## config.mk

```make
export PLATFORM = ihp-sg13g2
export DESIGN_NAME = instr_decode_ctrl
export DESIGN_NICKNAME = d
export VERILOG_FILES = /design/src/rtl/instr_decode_ctrl.sv
export SDC_FILE = /design/constraint.sdc
export NUM_CORES = 1
export LEC_CHECK = 0
export BUFFER_PORTS_ARGS = -buffer_cell sg13g2_buf_2
export CAP_MARGIN = 20
export CELL_PAD_IN_SITES_DETAIL_PLACEMENT = 1
export CELL_PAD_IN_SITES_GLOBAL_PLACEMENT = 2
export CORE_MARGIN = 17
export CORE_UTILIZATION = 34
export DETAILED_ROUTE_END_ITERATION = 8
export GPL_TIMING_DRIVEN = 0
export HOLD_SLACK_MARGIN = 0.1
export PLACE_DENSITY_LB_ADDON = 0.1
export SKIP_LAST_GASP = 1
export SLEW_MARGIN = 15
export SYNTH_ARGS = -nofsm -noshare
export SYNTH_HDL_FRONTEND = slang
export SYNTH_SLANG_ARGS = --single-unit
```

## constraint.sdc

```tcl
create_clock -name clk -period 1.2 [get_ports clk]
set_input_delay 0.24 -clock clk [delete_from_list [all_inputs] [get_ports clk]]
set_output_delay 0.24 -clock clk [all_outputs]
set_load 0.03 [all_outputs]
```

## src/rtl/instr_decode_ctrl.sv

```systemverilog
// -----------------------------------------------------------------------------
// instr_decode_ctrl
//
// Multi-cycle control FSM for a small RV32I datapath. It requests an
// instruction fetch, waits for the fetch stage to report a stable IR,
// registers the decoded fields, optionally waits on data memory, and closes
// each instruction with a single write-back cycle that commits the next PC.
//
// Parameters
//   MEM_TIMEOUT   max MEM cycles waited for mem_ready (1..15, 4-bit counter)
//
// Build option
//   ILLEGAL_TRAP_EN  when defined, an unrecognised opcode raises 'illegal'
//                    and parks the FSM in TRAP until reset. When undefined,
//                    such an opcode retires as a NOP (PC+4, no register write)
//                    and 'illegal' is tied low.
//
// Ports
//   clk, rst          clock; asynchronous active-low reset
//   start             level; allows leaving IDLE and chaining instructions
//   IR, W_IR_valid    instruction word and its "updated and stable" strobe
//   NZCV              ALU flags {N,Z,C,V}, looked at only in WB
//   mem_ready         data memory access complete
//   write_ir          one-cycle fetch request (FETCH)
//   write_pc          one-cycle PC commit (WB)
//   pc_sel            0 = PC+4, 1 = branch/jump target (meaningful in WB)
//   write_reg         register-file write strobe (WB)
//   write_mem         data-memory write strobe (MEM, stores only)
//   alu_op, rs1, rs2, rd, imm   fields registered in DECODE
//   state             current FSM state (debug / checker visibility)
//   mem_err           sticky memory-timeout flag, cleared only by reset
//   illegal           illegal-opcode flag
//
// Handshakes: W_IR_valid is a level qualifier consumed only in WAIT_IR, and
// mem_ready is consumed only in MEM; neither has a ready back-pressure signal,
// and both are ignored in every other state. All four strobes are Moore
// outputs derived from registered state only.
// -----------------------------------------------------------------------------
module instr_decode_ctrl #(
  parameter int unsigned MEM_TIMEOUT = 15
) (
  input  logic        clk,
  input  logic        rst,
  input  logic        start,
  input  logic [31:0] IR,
  input  logic        W_IR_valid,
  input  logic [3:0]  NZCV,
  input  logic        mem_ready,
  output logic        write_ir,
  output logic        write_pc,
  output logic        pc_sel,
  output logic        write_reg,
  output logic        write_mem,
  output logic [3:0]  alu_op,
  output logic [4:0]  rs1,
  output logic [4:0]  rs2,
  output logic [4:0]  rd,
  output logic [31:0] imm,
  output logic [2:0]  state,
  output logic        mem_err,
  output logic        illegal
);

  typedef enum logic [2:0] {
    S_IDLE    = 3'd0,
    S_FETCH   = 3'd1,
    S_WAIT_IR = 3'd2,
    S_DECODE  = 3'd3,
    S_EXEC    = 3'd4,
    S_MEM     = 3'd5,
    S_WB      = 3'd6,
    S_TRAP    = 3'd7
  } state_t;

  // Instruction class captured in DECODE; CL_NONE marks an unrecognised opcode.
  typedef enum logic [2:0] {
    CL_NONE   = 3'd0,
    CL_ALU    = 3'd1,
    CL_UPPER  = 3'd2,
    CL_LOAD   = 3'd3,
    CL_STORE  = 3'd4,
    CL_BRANCH = 3'd5,
    CL_JAL    = 3'd6,
    CL_JALR   = 3'd7
  } class_t;

  localparam logic [6:0] OPC_LUI    = 7'b0110111;
  localparam logic [6:0] OPC_AUIPC  = 7'b0010111;
  localparam logic [6:0] OPC_JAL    = 7'b1101111;
  localparam logic [6:0] OPC_JALR   = 7'b1100111;
  localparam logic [6:0] OPC_BRANCH = 7'b1100011;
  localparam logic [6:0] OPC_LOAD   = 7'b0000011;
  localparam logic [6:0] OPC_STORE  = 7'b0100011;
  localparam logic [6:0] OPC_OPIMM  = 7'b0010011;
  localparam logic [6:0] OPC_OP     = 7'b0110011;

  localparam logic [3:0] ALU_ADD  = 4'b0000;
  localparam logic [3:0] ALU_SUB  = 4'b1000;
  localparam logic [3:0] ALU_PASS = 4'b1111;

  // The counter starts at 0 on the first MEM cycle, so the last allowed
  // cycle is MEM_TIMEOUT-1.
  localparam logic [3:0] TIMEOUT_LAST = 4'(MEM_TIMEOUT - 1);

  state_t      state_q, state_d;
  class_t      cls_q, dec_cls;
  logic [2:0]  funct3_q;
  logic [3:0]  mem_cnt_q;
  logic        armed_q;
  logic        mem_to_q;     // this instruction timed out in MEM
  logic        mem_err_q;
  logic        mem_timeout;
  logic        br_taken;
  logic [31:0] dec_imm;
  logic [3:0]  dec_alu;

  // ---------------------------------------------------------------------------
  // Combinational decode of the IR presented during DECODE.
  // ---------------------------------------------------------------------------
  always_comb begin
    dec_cls = CL_NONE;
    dec_imm = '0;
    dec_alu = ALU_ADD;
    unique case (IR[6:0])
      OPC_LUI: begin
        dec_cls = CL_UPPER;
        dec_imm = {IR[31:12], 12'b0};
        dec_alu = ALU_PASS;
      end
      OPC_AUIPC: begin
        dec_cls = CL_UPPER;
        dec_imm = {IR[31:12], 12'b0};
      end
      OPC_JAL: begin
        dec_cls = CL_JAL;
        dec_imm = {{11{IR[31]}}, IR[31], IR[19:12], IR[20], IR[30:21], 1'b0};
      end
      OPC_JALR: begin
        dec_cls = CL_JALR;
        dec_imm = {{20{IR[31]}}, IR[31:20]};
      end
      OPC_BRANCH: begin
        dec_cls = CL_BRANCH;
        dec_imm = {{19{IR[31]}}, IR[31], IR[7], IR[30:25], IR[11:8], 1'b0};
        dec_alu = ALU_SUB;
      end
      OPC_LOAD: begin
        dec_cls = CL_LOAD;
        dec_imm = {{20{IR[31]}}, IR[31:20]};
      end
      OPC_STORE: begin
        dec_cls = CL_STORE;
        dec_imm = {{20{IR[31]}}, IR[31:25], IR[11:7]};
      end
      OPC_OPIMM: begin
        dec_cls = CL_ALU;
        dec_imm = {{20{IR[31]}}, IR[31:20]};
        // Only the shift-right form uses IR[30] as an op modifier (SRAI);
        // for the other immediates it is just an immediate bit.
        dec_alu = {(IR[14:12] == 3'b101) & IR[30], IR[14:12]};
      end
      OPC_OP: begin
        dec_cls = CL_ALU;
        dec_alu = {IR[30], IR[14:12]};
      end
      default: begin
        dec_cls = CL_NONE;
      end
    endcase
  end

  assign mem_timeout = (state_q == S_MEM) && !mem_ready && (mem_cnt_q == TIMEOUT_LAST);

  // ---------------------------------------------------------------------------
  // Next-state logic
  // ---------------------------------------------------------------------------
  always_comb begin
    state_d = state_q;
    unique case (state_q)
      S_IDLE:    if (start && armed_q) state_d = S_FETCH;
      S_FETCH:   state_d = S_WAIT_IR;
      S_WAIT_IR: if (W_IR_valid) state_d = S_DECODE;
      S_DECODE: begin
        state_d = S_EXEC;
`ifdef ILLEGAL_TRAP_EN
        if (dec_cls == CL_NONE) state_d = S_TRAP;
`endif
      end
      S_EXEC: begin
        if (cls_q == CL_LOAD || cls_q == CL_STORE) state_d = S_MEM;
        else                                       state_d = S_WB;
      end
      S_MEM:     if (mem_ready || mem_timeout) state_d = S_WB;
      S_WB:      state_d = start ? S_FETCH : S_IDLE;
      S_TRAP:    state_d = S_TRAP;
      default:   state_d = S_IDLE;
    endcase
  end

  // ---------------------------------------------------------------------------
  // State and datapath-control registers
  // ---------------------------------------------------------------------------
  always_ff @(posedge clk or negedge rst) begin
    if (!rst) begin
      state_q   <= S_IDLE;
      armed_q   <= 1'b0;
      cls_q     <= CL_NONE;
      funct3_q  <= '0;
      mem_cnt_q <= '0;
      mem_to_q  <= 1'b0;
      mem_err_q <= 1'b0;
      alu_op    <= '0;
      rs1       <= '0;
      rs2       <= '0;
      rd        <= '0;
      imm       <= '0;
    end else begin
      state_q <= state_d;
      // One idle edge after reset release before IDLE may be left.
      armed_q <= 1'b1;

      if (state_q == S_DECODE) begin
        cls_q    <= dec_cls;
        funct3_q <= IR[14:12];
        alu_op   <= dec_alu;
        rs1      <= IR[19:15];
        rs2      <= IR[24:20];
        rd       <= IR[11:7];
        imm      <= dec_imm;
        mem_to_q <= 1'b0;
      end

      if (state_q == S_MEM && !mem_ready && !mem_timeout) mem_cnt_q <= mem_cnt_q + 4'd1;
      else                                                mem_cnt_q <= '0;

      if (mem_timeout) begin
        mem_err_q <= 1'b1;
        mem_to_q  <= 1'b1;
      end
    end
  end

`ifdef ILLEGAL_TRAP_EN
  logic illegal_q;
  always_ff @(posedge clk or negedge rst) begin
    if (!rst)                                            illegal_q <= 1'b0;
    else if (state_q == S_DECODE && dec_cls == CL_NONE) illegal_q <= 1'b1;
  end
  assign illegal = illegal_q;
`else
  assign illegal = 1'b0;
`endif

  // ---------------------------------------------------------------------------
  // Branch condition from the flags present during WB
  // ---------------------------------------------------------------------------
  always_comb begin
    br_taken = 1'b0;
    unique case (funct3_q)
      3'b000:  br_taken = NZCV[2];               // BEQ  Z
      3'b001:  br_taken = !NZCV[2];              // BNE  !Z
      3'b100:  br_taken = NZCV[3] != NZCV[0];    // BLT  N!=V
      3'b101:  br_taken = NZCV[3] == NZCV[0];    // BGE  N==V
      3'b110:  br_taken = !NZCV[1];              // BLTU !C
      3'b111:  br_taken = NZCV[1];               // BGEU C
      default: br_taken = 1'b0;
    endcase
  end

  // ---------------------------------------------------------------------------
  // Moore strobes
  // ---------------------------------------------------------------------------
  always_comb begin
    write_ir  = (state_q == S_FETCH);
    write_pc  = (state_q == S_WB);
    write_mem = (state_q == S_MEM) && (cls_q == CL_STORE);
    write_reg = 1'b0;
    pc_sel    = 1'b0;
    if (state_q == S_WB) begin
      write_reg = (rd != 5'd0) &&
                  ((cls_q == CL_ALU) || (cls_q == CL_UPPER) ||
                   (cls_q == CL_JAL) || (cls_q == CL_JALR)  ||
                   ((cls_q == CL_LOAD) && !mem_to_q));
      pc_sel    = (cls_q == CL_JAL) || (cls_q == CL_JALR) ||
                  ((cls_q == CL_BRANCH) && br_taken);
    end
  end

  assign state   = state_q;
  assign mem_err = mem_err_q;

endmodule

```

# --- Word-level counts from Yosys, hierarchy flattened ---
# Cells that the tools add are included.
classes:
  add_sub_neg: 1
  n_eq_ne: 35
  muxes: 15
  bitwise_logic: 1
  reduce_logical: 29
ops:
  columns: ["cell", "n"]
  rows:
  - ["32-bit case mux with 5 select lines", 1]
  - ["3-bit == test (second input constant)", 13]
  - ["3-bit case mux with 8 select lines", 1]
  - ["7-bit by 6-bit == test with 1-bit output (second input constant)", 3]
  - ["7-bit == test (second input constant)", 3]
  - ["3-bit case mux with 7 select lines", 1]
  - ["4-bit case mux with 4 select lines", 1]
  - ["7-bit by 5-bit == test with 1-bit output (second input constant)", 2]
  - ["3-bit by 2-bit == test with 1-bit output (second input constant)", 4]
  - ["3-bit by 1-bit == test with 1-bit output (second input constant)", 3]
  - ["3-bit two-way mux", 3]
  - ["1-bit logical AND", 8]
  - ["1-bit logical OR", 8]
  - ["7-bit by 2-bit == test with 1-bit output (second input constant)", 1]
  - ["3-bit zero test", 2]
  - ["2-bit != test (second input constant)", 3]
  - ["1-bit case mux with 6 select lines", 1]
  - ["1-bit zero test", 5]
  - ["1-bit two-way mux", 5]
  - ["5-bit nonzero test", 1]
  - ["4-bit by 1-bit adder with 4-bit output (second input constant)", 1]
  - ["4-bit == test (second input constant)", 1]
  - ["4-bit two-way mux", 1]
  - ["2-bit OR reduction", 2]
  - ["other kinds (7)", 7]
word_totals:
  reg_bits: 67
  inputBits: 41
  output_inout_bits: 61
  wordCells: 93

# --- Depth between registers and ports, before layout ---
# Gate-level depths: netlist of the first run.
logic_depth:
  depth_word: 7
  depth_mapped: 9
  ltp_nobuf: 5

# --- Least setup slack after synthesis of the first run ---
# OpenSTA, ideal clock, no wires.
synth_path:
  kind: "input port to output port"
  from: "in NZCV[0]"
  to: "out pc_sel"
  t_arrival_ps: 1018
  t_required_ps: 960
  slack_ps: -58
  cell_stages: 5
  path_cell_list: "xor2_1 -> xnor2_1 -> o21ai_1 -> a21oi_1 -> nor4_1"
synth_between:
  elab_chain_len: 5
  elab_cells_between_ends: 6
synth_lines:
  columns: ["item", "line_no", "source"]
  rows:
  - ["from (decl)", "47", "input logic [3:0] NZCV,"]
  - ["1-bit == test / 1-bit != test (equally long branches)", "263, 262", null]
  - ["1-bit case mux with 6 select lines *", "259", "unique case (funct3_q)"]
  - ["1-bit logical AND *", "285", "((cls_q == CL_BRANCH) && br_taken);"]
  - ["1-bit logical OR *", "284", "pc_sel = (cls_q == CL_JAL) || (cls_q == CL_JALR) ||"]
  - ["1-bit two-way mux *", "279", "if (state_q == S_WB) begin"]
  - ["to (decl)", "51", "output logic pc_sel,"]
# Mark *: on every way between the ends. The rest lies on a longest branch, timed or not.

# --- Worst setup path in the final report of the first run ---
layout_path:
  from: "reg funct3_q[0]"
  to: "out pc_sel"
layout_between:
  elab_chain_len: 5
  elab_cells_between_ends: 10
layout_lines:
  columns: ["item", "line_no", "source"]
  rows:
  - ["from (decl)", "107", "logic [2:0] funct3_q;"]
  - ["from (signal assigned)", "224", "funct3_q <= IR[14:12];"]
  - ["3-bit == test (tied with other cells)", "259", null]
  - ["1-bit case mux with 6 select lines *", "259", null]
  - ["1-bit logical AND *", "285", null]
  - ["1-bit logical OR *", "284", null]
  - ["1-bit two-way mux *", "279", null]
# Marked as above.

==> flow_summary.toml, run 1 <==
[setup_path]
rrSetupSlack_ps = 70
r2r_start = "state[0]$_DFFE_PN0P_"
worstPathArrival_ps = 1230
critical_path.startpoint_type = "register"
cp.required_ps = 960
endpoint_kind = "output pin"
r2r-end = "cls_q[2]$_DFFE_PN0P_"
cp_max_fo = 3
worstSetupStartpoint = "funct3_q[0]$_DFFE_PN0P_"
critPathKind = "register to output pin"
r2r_cells = 8

[synth]
synth_top_area_share_pct = 55.2
synth_warnings = 1
syn_inst = 338
syn_area_per_cell_sq_um = 17.6
synth-seq-area-share_pct = 55.2
ys_top_cells_by_area = "dfrbpq_1, a21oi_1, o21ai_1"
ys.flop_type = "dfrbpq_1"
ys_top_cells_by_count = "dfrbpq_1, a21oi_1, o21ai_1, nand2_1, inv_1"
syn_area_sq_um = 5950
syn_nets = 379
yosysTopAreaCell = "dfrbpq_1"
ys_ff_latch = 67
synthDistinctLibCells = 39
synth_most_common_cell = "dfrbpq_1"

[route]
post-route-drc-count = 0
drt_pass1_iterations = 4
wirelength_microns = 16200
postRouteAntennaNets = 0
wl_per_cell_microns = 30.1
drt-initial-drc-count = 94
vias_per_cell = 5.70
vias = 3064

[sta]
setup_viol = 5
fin_crit_ps = 1470
finClkSkew_ps = 6.43
layout_setup_ws_ps = -267
period_share_pct = 122
max-slew-margin-rel_pct = 89.0
tightest_slew_ps = 276
final_hold_viol_count = 0
drv_fanout = 1
report.final.slew_viol_count = 0
rsz0062_at_grt = "yes"
fmax_mhz = 682

[layout]
multi_input_area_sq_um = 2270
antenna_cells = 0
fill_cells = 1126
final_net_count = 568
finalNonFillerCells = 538
seq_area_sq_um = 3290
syn_to_final_growth_pct = 43.6
drive_above_1_share_pct = 33.1

[die]
dieWidth_microns = 166
core-area_sq_um = 17000
nWellTaps = 0
initial_core_util_pct = 35.1
dieHeight_microns = 166
ios = 102
placementRows = 34
design.die.area_sq_um = 27700

[grt]
grt_util_all_layers_pct = 8.10
gr-usage-metal4_pct = 0
grt_pass1_vias = 3370
use_metal2_pct = 20.4
grt_max_degree = 17
grt_pass1_wl_microns = 24600
use_metal3_pct = 12.9
grt-ovfl-total = 0
top_usage_layer = "Metal2"
antenna_found_initial = 0

[job]
max_cap_viol_count = 0

[cts]
clk_latency_ps = 340
numCtsBuffers = 17
tritoncts = "built"
clockBufferDepth = 2
path_clk_slew_ps = 30
root_buffer = "buf_4"
cts.sinks = 67
h-tree-depth = 4

[run_status]
outcome = "complete, but fails checks"
violations = "fanout limit, setup timing"

[min_path]
hold_depth = 2
hp-start = "IR[7]"
hp-class = "primary input to register"
hold_end = "rd[0]$_DFFE_PN0P_"

[placed_design]
gp_congestion = 0.509
dp_cells = 465
dp.final_hpwl_microns = 12100
numPortBuffers = 98

[pwr]
vdd_drop_max_mv = 13.6
p_per_area_nw_per_um2 = 1150
p_leak_nw = 549
finalPower_w = 0.00981
[worst max-delay path, stage by stage, from the launching register on]
cell	delay [ps]
dfrbpq_2	200
buf_1	90
xor2_1	100
a22oi_1	70
o21ai_1	70
a21oi_2	90
nor4_2	120
buf_2	150
[cell usage in the layout, fill, tap and decap left out, types with 5 or more instances in the layout]
| cell | count |
|---|---|
| nor2_1 | 17 |
| buf_2 | 105 |
| dlygate4sd3_1 | 22 |
| mux2_1 | 14 |
| buf_8 | 33 |
| dfrbpq_1 | 62 |
| nand2_1 | 33 |
| inv_1 | 39 |
| buf_1 | 35 |
| and2_1 | 6 |
| a21oi_1 | 35 |
| buf_4 | 5 |
| nor2b_1 | 7 |
| dfrbpq_2 | 5 |
| buf_16 | 7 |
| nor4_2 | 5 |
| a22oi_1 | 20 |
| o21ai_1 | 37 |
| nor3_1 | 5 |
[through the flow]
step	worst slack, ps	util [%]	TNS, ps	instance area (sq um)	hold WS (ps)
after floorplan	10.7	-	0	5970	281
after global placement	-188	40.4	-13050	6860	272
after detailed placement	-545	41.7	-22410	7070	275
after CTS	-287	48.2	-536	8170	104
after global routing	-409	50.4	-1100	8550	103
final	-267	50.4	-522	8550	125
[cell families (layout without fill, tap and decap cells)]
family                 after synthesis  after routing  share of synthesized area (%)
AND/OR/NAND/NOR                    103            103                           15.2
AO/OA/AOI/OAI                       97             97                           15.6
flip-flops                          67             67                           55.2
buffers and inverters               48            248                           7.71
multiplexers                        15             15                           4.60
XOR/XNOR                             6              6                           1.46
other                                2              2                          0.244
[power by group]
group / switching (W) / total [W] / internal, W
Sequential: 0.000304 / 0.00444 / 0.00413
Clock: 0.000700 / 0.00174 / 0.00104
Combinational: 0.00190 / 0.00363 / 0.00174
[flip-flops by register name (all words and copies together), names as in the netlist, 3 cells and up]
signal / flops
rd: 5
state: 3
rs1: 5
alu_op: 4
cls_q: 3
rs2: 5
imm: 32
mem_cnt_q: 4
funct3_q: 3
[worst max-delay path by stage]
stage,endpoint,depth (start not counted)
after detailed placement,imm[11]$_DFFE_PN0P_,9
after global placement,rs2[4]$_DFFE_PN0P_,1
after floorplan,write_mem,3
after CTS,pc_sel,6
final,pc_sel,7
after global routing,pc_sel,6
[cell type report]
type | instances | share of cell area (%)
multi-input cells | 221 | 26.6
clock buffers | 17 | 4.59
tie cells | 2 | 0.170
plain buffers | 18 | 3.95
flip-flops and latches | 67 | 38.5
repair buffers | 173 | 23.6
clock inverters | 13 | 0.828
inverters | 27 | 1.74
[routing by layer]
layer	share of wire, %	wire length, microns
Metal2	54	8780
Metal5	0	0
Metal3	45	7300
Metal4	0.74	120
[what timing repair did]
action	in CTS	in global routing
hold endpoints to repair	24	4
hold buffers	18	4
setup buffers	14	10
setup endpoints to repair	64	54
gates resized for setup	53	28
pin swaps	4	14
Power figures use the tool's default switching activity.
==> run 2: changes to the inputs <==
PLACE_DENSITY_LB_ADDON = 0.08   (was 0.1)
TNS_END_PERCENT = 20   (was default)
==> run 2 against run 1 <==
First-iteration DRC count up 24%. Critical path type unchanged. Sequential share of layout area up 1.3 points. The flow still finishes with violations (fanout limit, setup timing). Clock power about the same. Via count up 0.26%. Highest routed layer is now Metal5.
==> flow_summary.toml, run 2 (same netlist as run 1, synthesis figures left out) <==
[run_status]
outcome = "complete, but fails checks"
violations = "fanout limit, setup timing"

[route]
vias = 3072
drt-metal2-wl_microns = 8550
dr_wl_metal4_microns = 180
vias_per_cell = 5.75
drt-initial-drc-count = 117
post-route-drc-count = 0
wirelength_microns = 16200
wl_per_cell_microns = 30.3
postRouteAntennaNets = 0
routed.top_layer = "Metal5"
metal3WireLength_microns = 7430
drt_pass1_iterations = 4

[sta]
final_hold_viol_count = 0
fmax_mhz = 686
rsz0062_at_grt = "yes"
max-slew-margin-rel_pct = 89.2
period_share_pct = 121
fin_hold_ws_ps = 118
fin_crit_ps = 1460
tightest_slew_ps = 271
setup_viol = 4
finClkSkew_ps = 3.42
drv_fanout = 1
report.final.slew_viol_count = 0
layout_setup_ws_ps = -258

[setup_path]
slowest_delay_ps = 200
cp_max_fo = 4
critPathKind = "register to output pin"
crit_family = "XOR/XNOR gates"
path_cells = "xor2_1, xnor2_1, o21ai_1, a21oi_1, nor4_2, buf_2"
worstPathArrival_ps = 1220
endpoint_kind = "output pin"
critical_path.startpoint_type = "register"
rrSetupSlack_ps = 50
cpMaxStageDelayCell = "dfrbpq_2"
cp.required_ps = 960
path_buf_inv = 1

[die]
placementRows = 34
dieWidth_microns = 166
initial_core_util_pct = 35.1
dieHeight_microns = 166
nWellTaps = 0
design.die.area_sq_um = 27700
ios = 102
core-area_sq_um = 17000

[cts]
clk_latency_ps = 340
root_buffer = "buf_4"
tritoncts = "built"
clockBufferDepth = 2
h-tree-depth = 4
numCtsBuffers = 17
cts.sinks = 67
path_clk_slew_ps = 30

[grt]
grt-ovfl-total = 0
grt_pass1_wl_microns = 24400
grt_pass1_vias = 3394
grt_util_all_layers_pct = 7.95
antenna_found_initial = 0
grt_max_degree = 17

[layout]
antenna_cells = 0
layout_common_cells = "buf_2, dfrbpq_1, buf_1, inv_1"
final_common_cell = "buf_2"
drive_above_1_share_pct = 32.0
final_net_count = 564
seq_area_sq_um = 3290
fill_cells = 1157
largest-register = "imm"
multi_input_area_sq_um = 2240
syn_to_final_growth_pct = 38.9
fin_area_sq_um = 8270
largest_reg_flops = 32

[pwr]
vdd_drop_max_mv = 10.5
p_per_area_nw_per_um2 = 1160
p_leak_nw = 556
finalPower_w = 0.00959

[placed_design]
numPortBuffers = 98
dp.final_hpwl_microns = 12200
gp_congestion = 0.516
postPlaceCellArea_sq_um = 7060

[min_path]
hp-class = "primary input to register"

[job]
max_cap_viol_count = 0
run 2: what timing repair did:
item                                   CTS  global route
hold buffers                            14             1
setup endpoints to repair               64            55
endpoints found under the hold margin   18             1
pin swaps                                3             4
resized for setup                       39            21
setup buffers                           18            13
run 2: worst paths after layout:
check,end,depth (start not counted),from
worst max-delay path,pc_sel,6,funct3_q[0]$_DFFE_PN0P_
worst min-delay path,rd[4]$_DFFE_PN0P_,2,IR[11]
worst max register to register,imm[30]$_DFFE_PN0P_,9,state[0]$_DFFE_PN0P_
worst min register to register,alu_op[0]$_DFFE_PN0P_,2,alu_op[0]$_DFFE_PN0P_
max in group asynchronous,rs1[0]$_DFFE_PN0P_,4,rst
min in group asynchronous,state[0]$_DFFE_PN0P_,2,rst
run 2: metrics by stage:
stage / setup TNS, ps / setup WS, ps / util [%] / cells
final: -562 / -258 / 48.7 / 534
after global routing: -1380 / -366 / 48.7 / 534
after CTS: -1330 / -284 / 47.8 / 525
after detailed placement: -19960 / -493 / 41.6 / 465
after floorplan: -25.5 / -25.5 / - / 338
after global placement: -13180 / -194 / 40.4 / 436
run 2: routing by layer:
metal	vias to the layer above	track usage, %
Metal5	-	0
Metal4	2	0
Metal3	47	12.9
Metal2	1430	19.7
Metal1	1593	-
run 2: layout make-up:
type / count / area share, %
plain buffers: 18 / 3.58
tie cells: 2 / 0.176
multi-input cells: 221 / 27.2
repair buffers: 169 / 21.9
clock inverters: 13 / 0.856
flip-flops and latches: 67 / 39.8
clock buffers: 17 / 4.74
inverters: 27 / 1.80
run 2: where the power goes:
| group | internal (W) | switching [W] |
|---|---|---|
| combinational | 0.00155 | 0.00186 |
| sequential | 0.00414 | 0.000316 |
| clock | 0.00104 | 0.000694 |
| total | 0.00672 | 0.00287 |
run 2: worst reg2reg max path, delay by kind of cell (launching register included):
kind / cells / stage delay (ps)
buffers and inverters: 6 / 510
and+or+nand+nor: 2 / 220
DFF: 1 / 210
AOI/OAI and AO/OA: 1 / 100
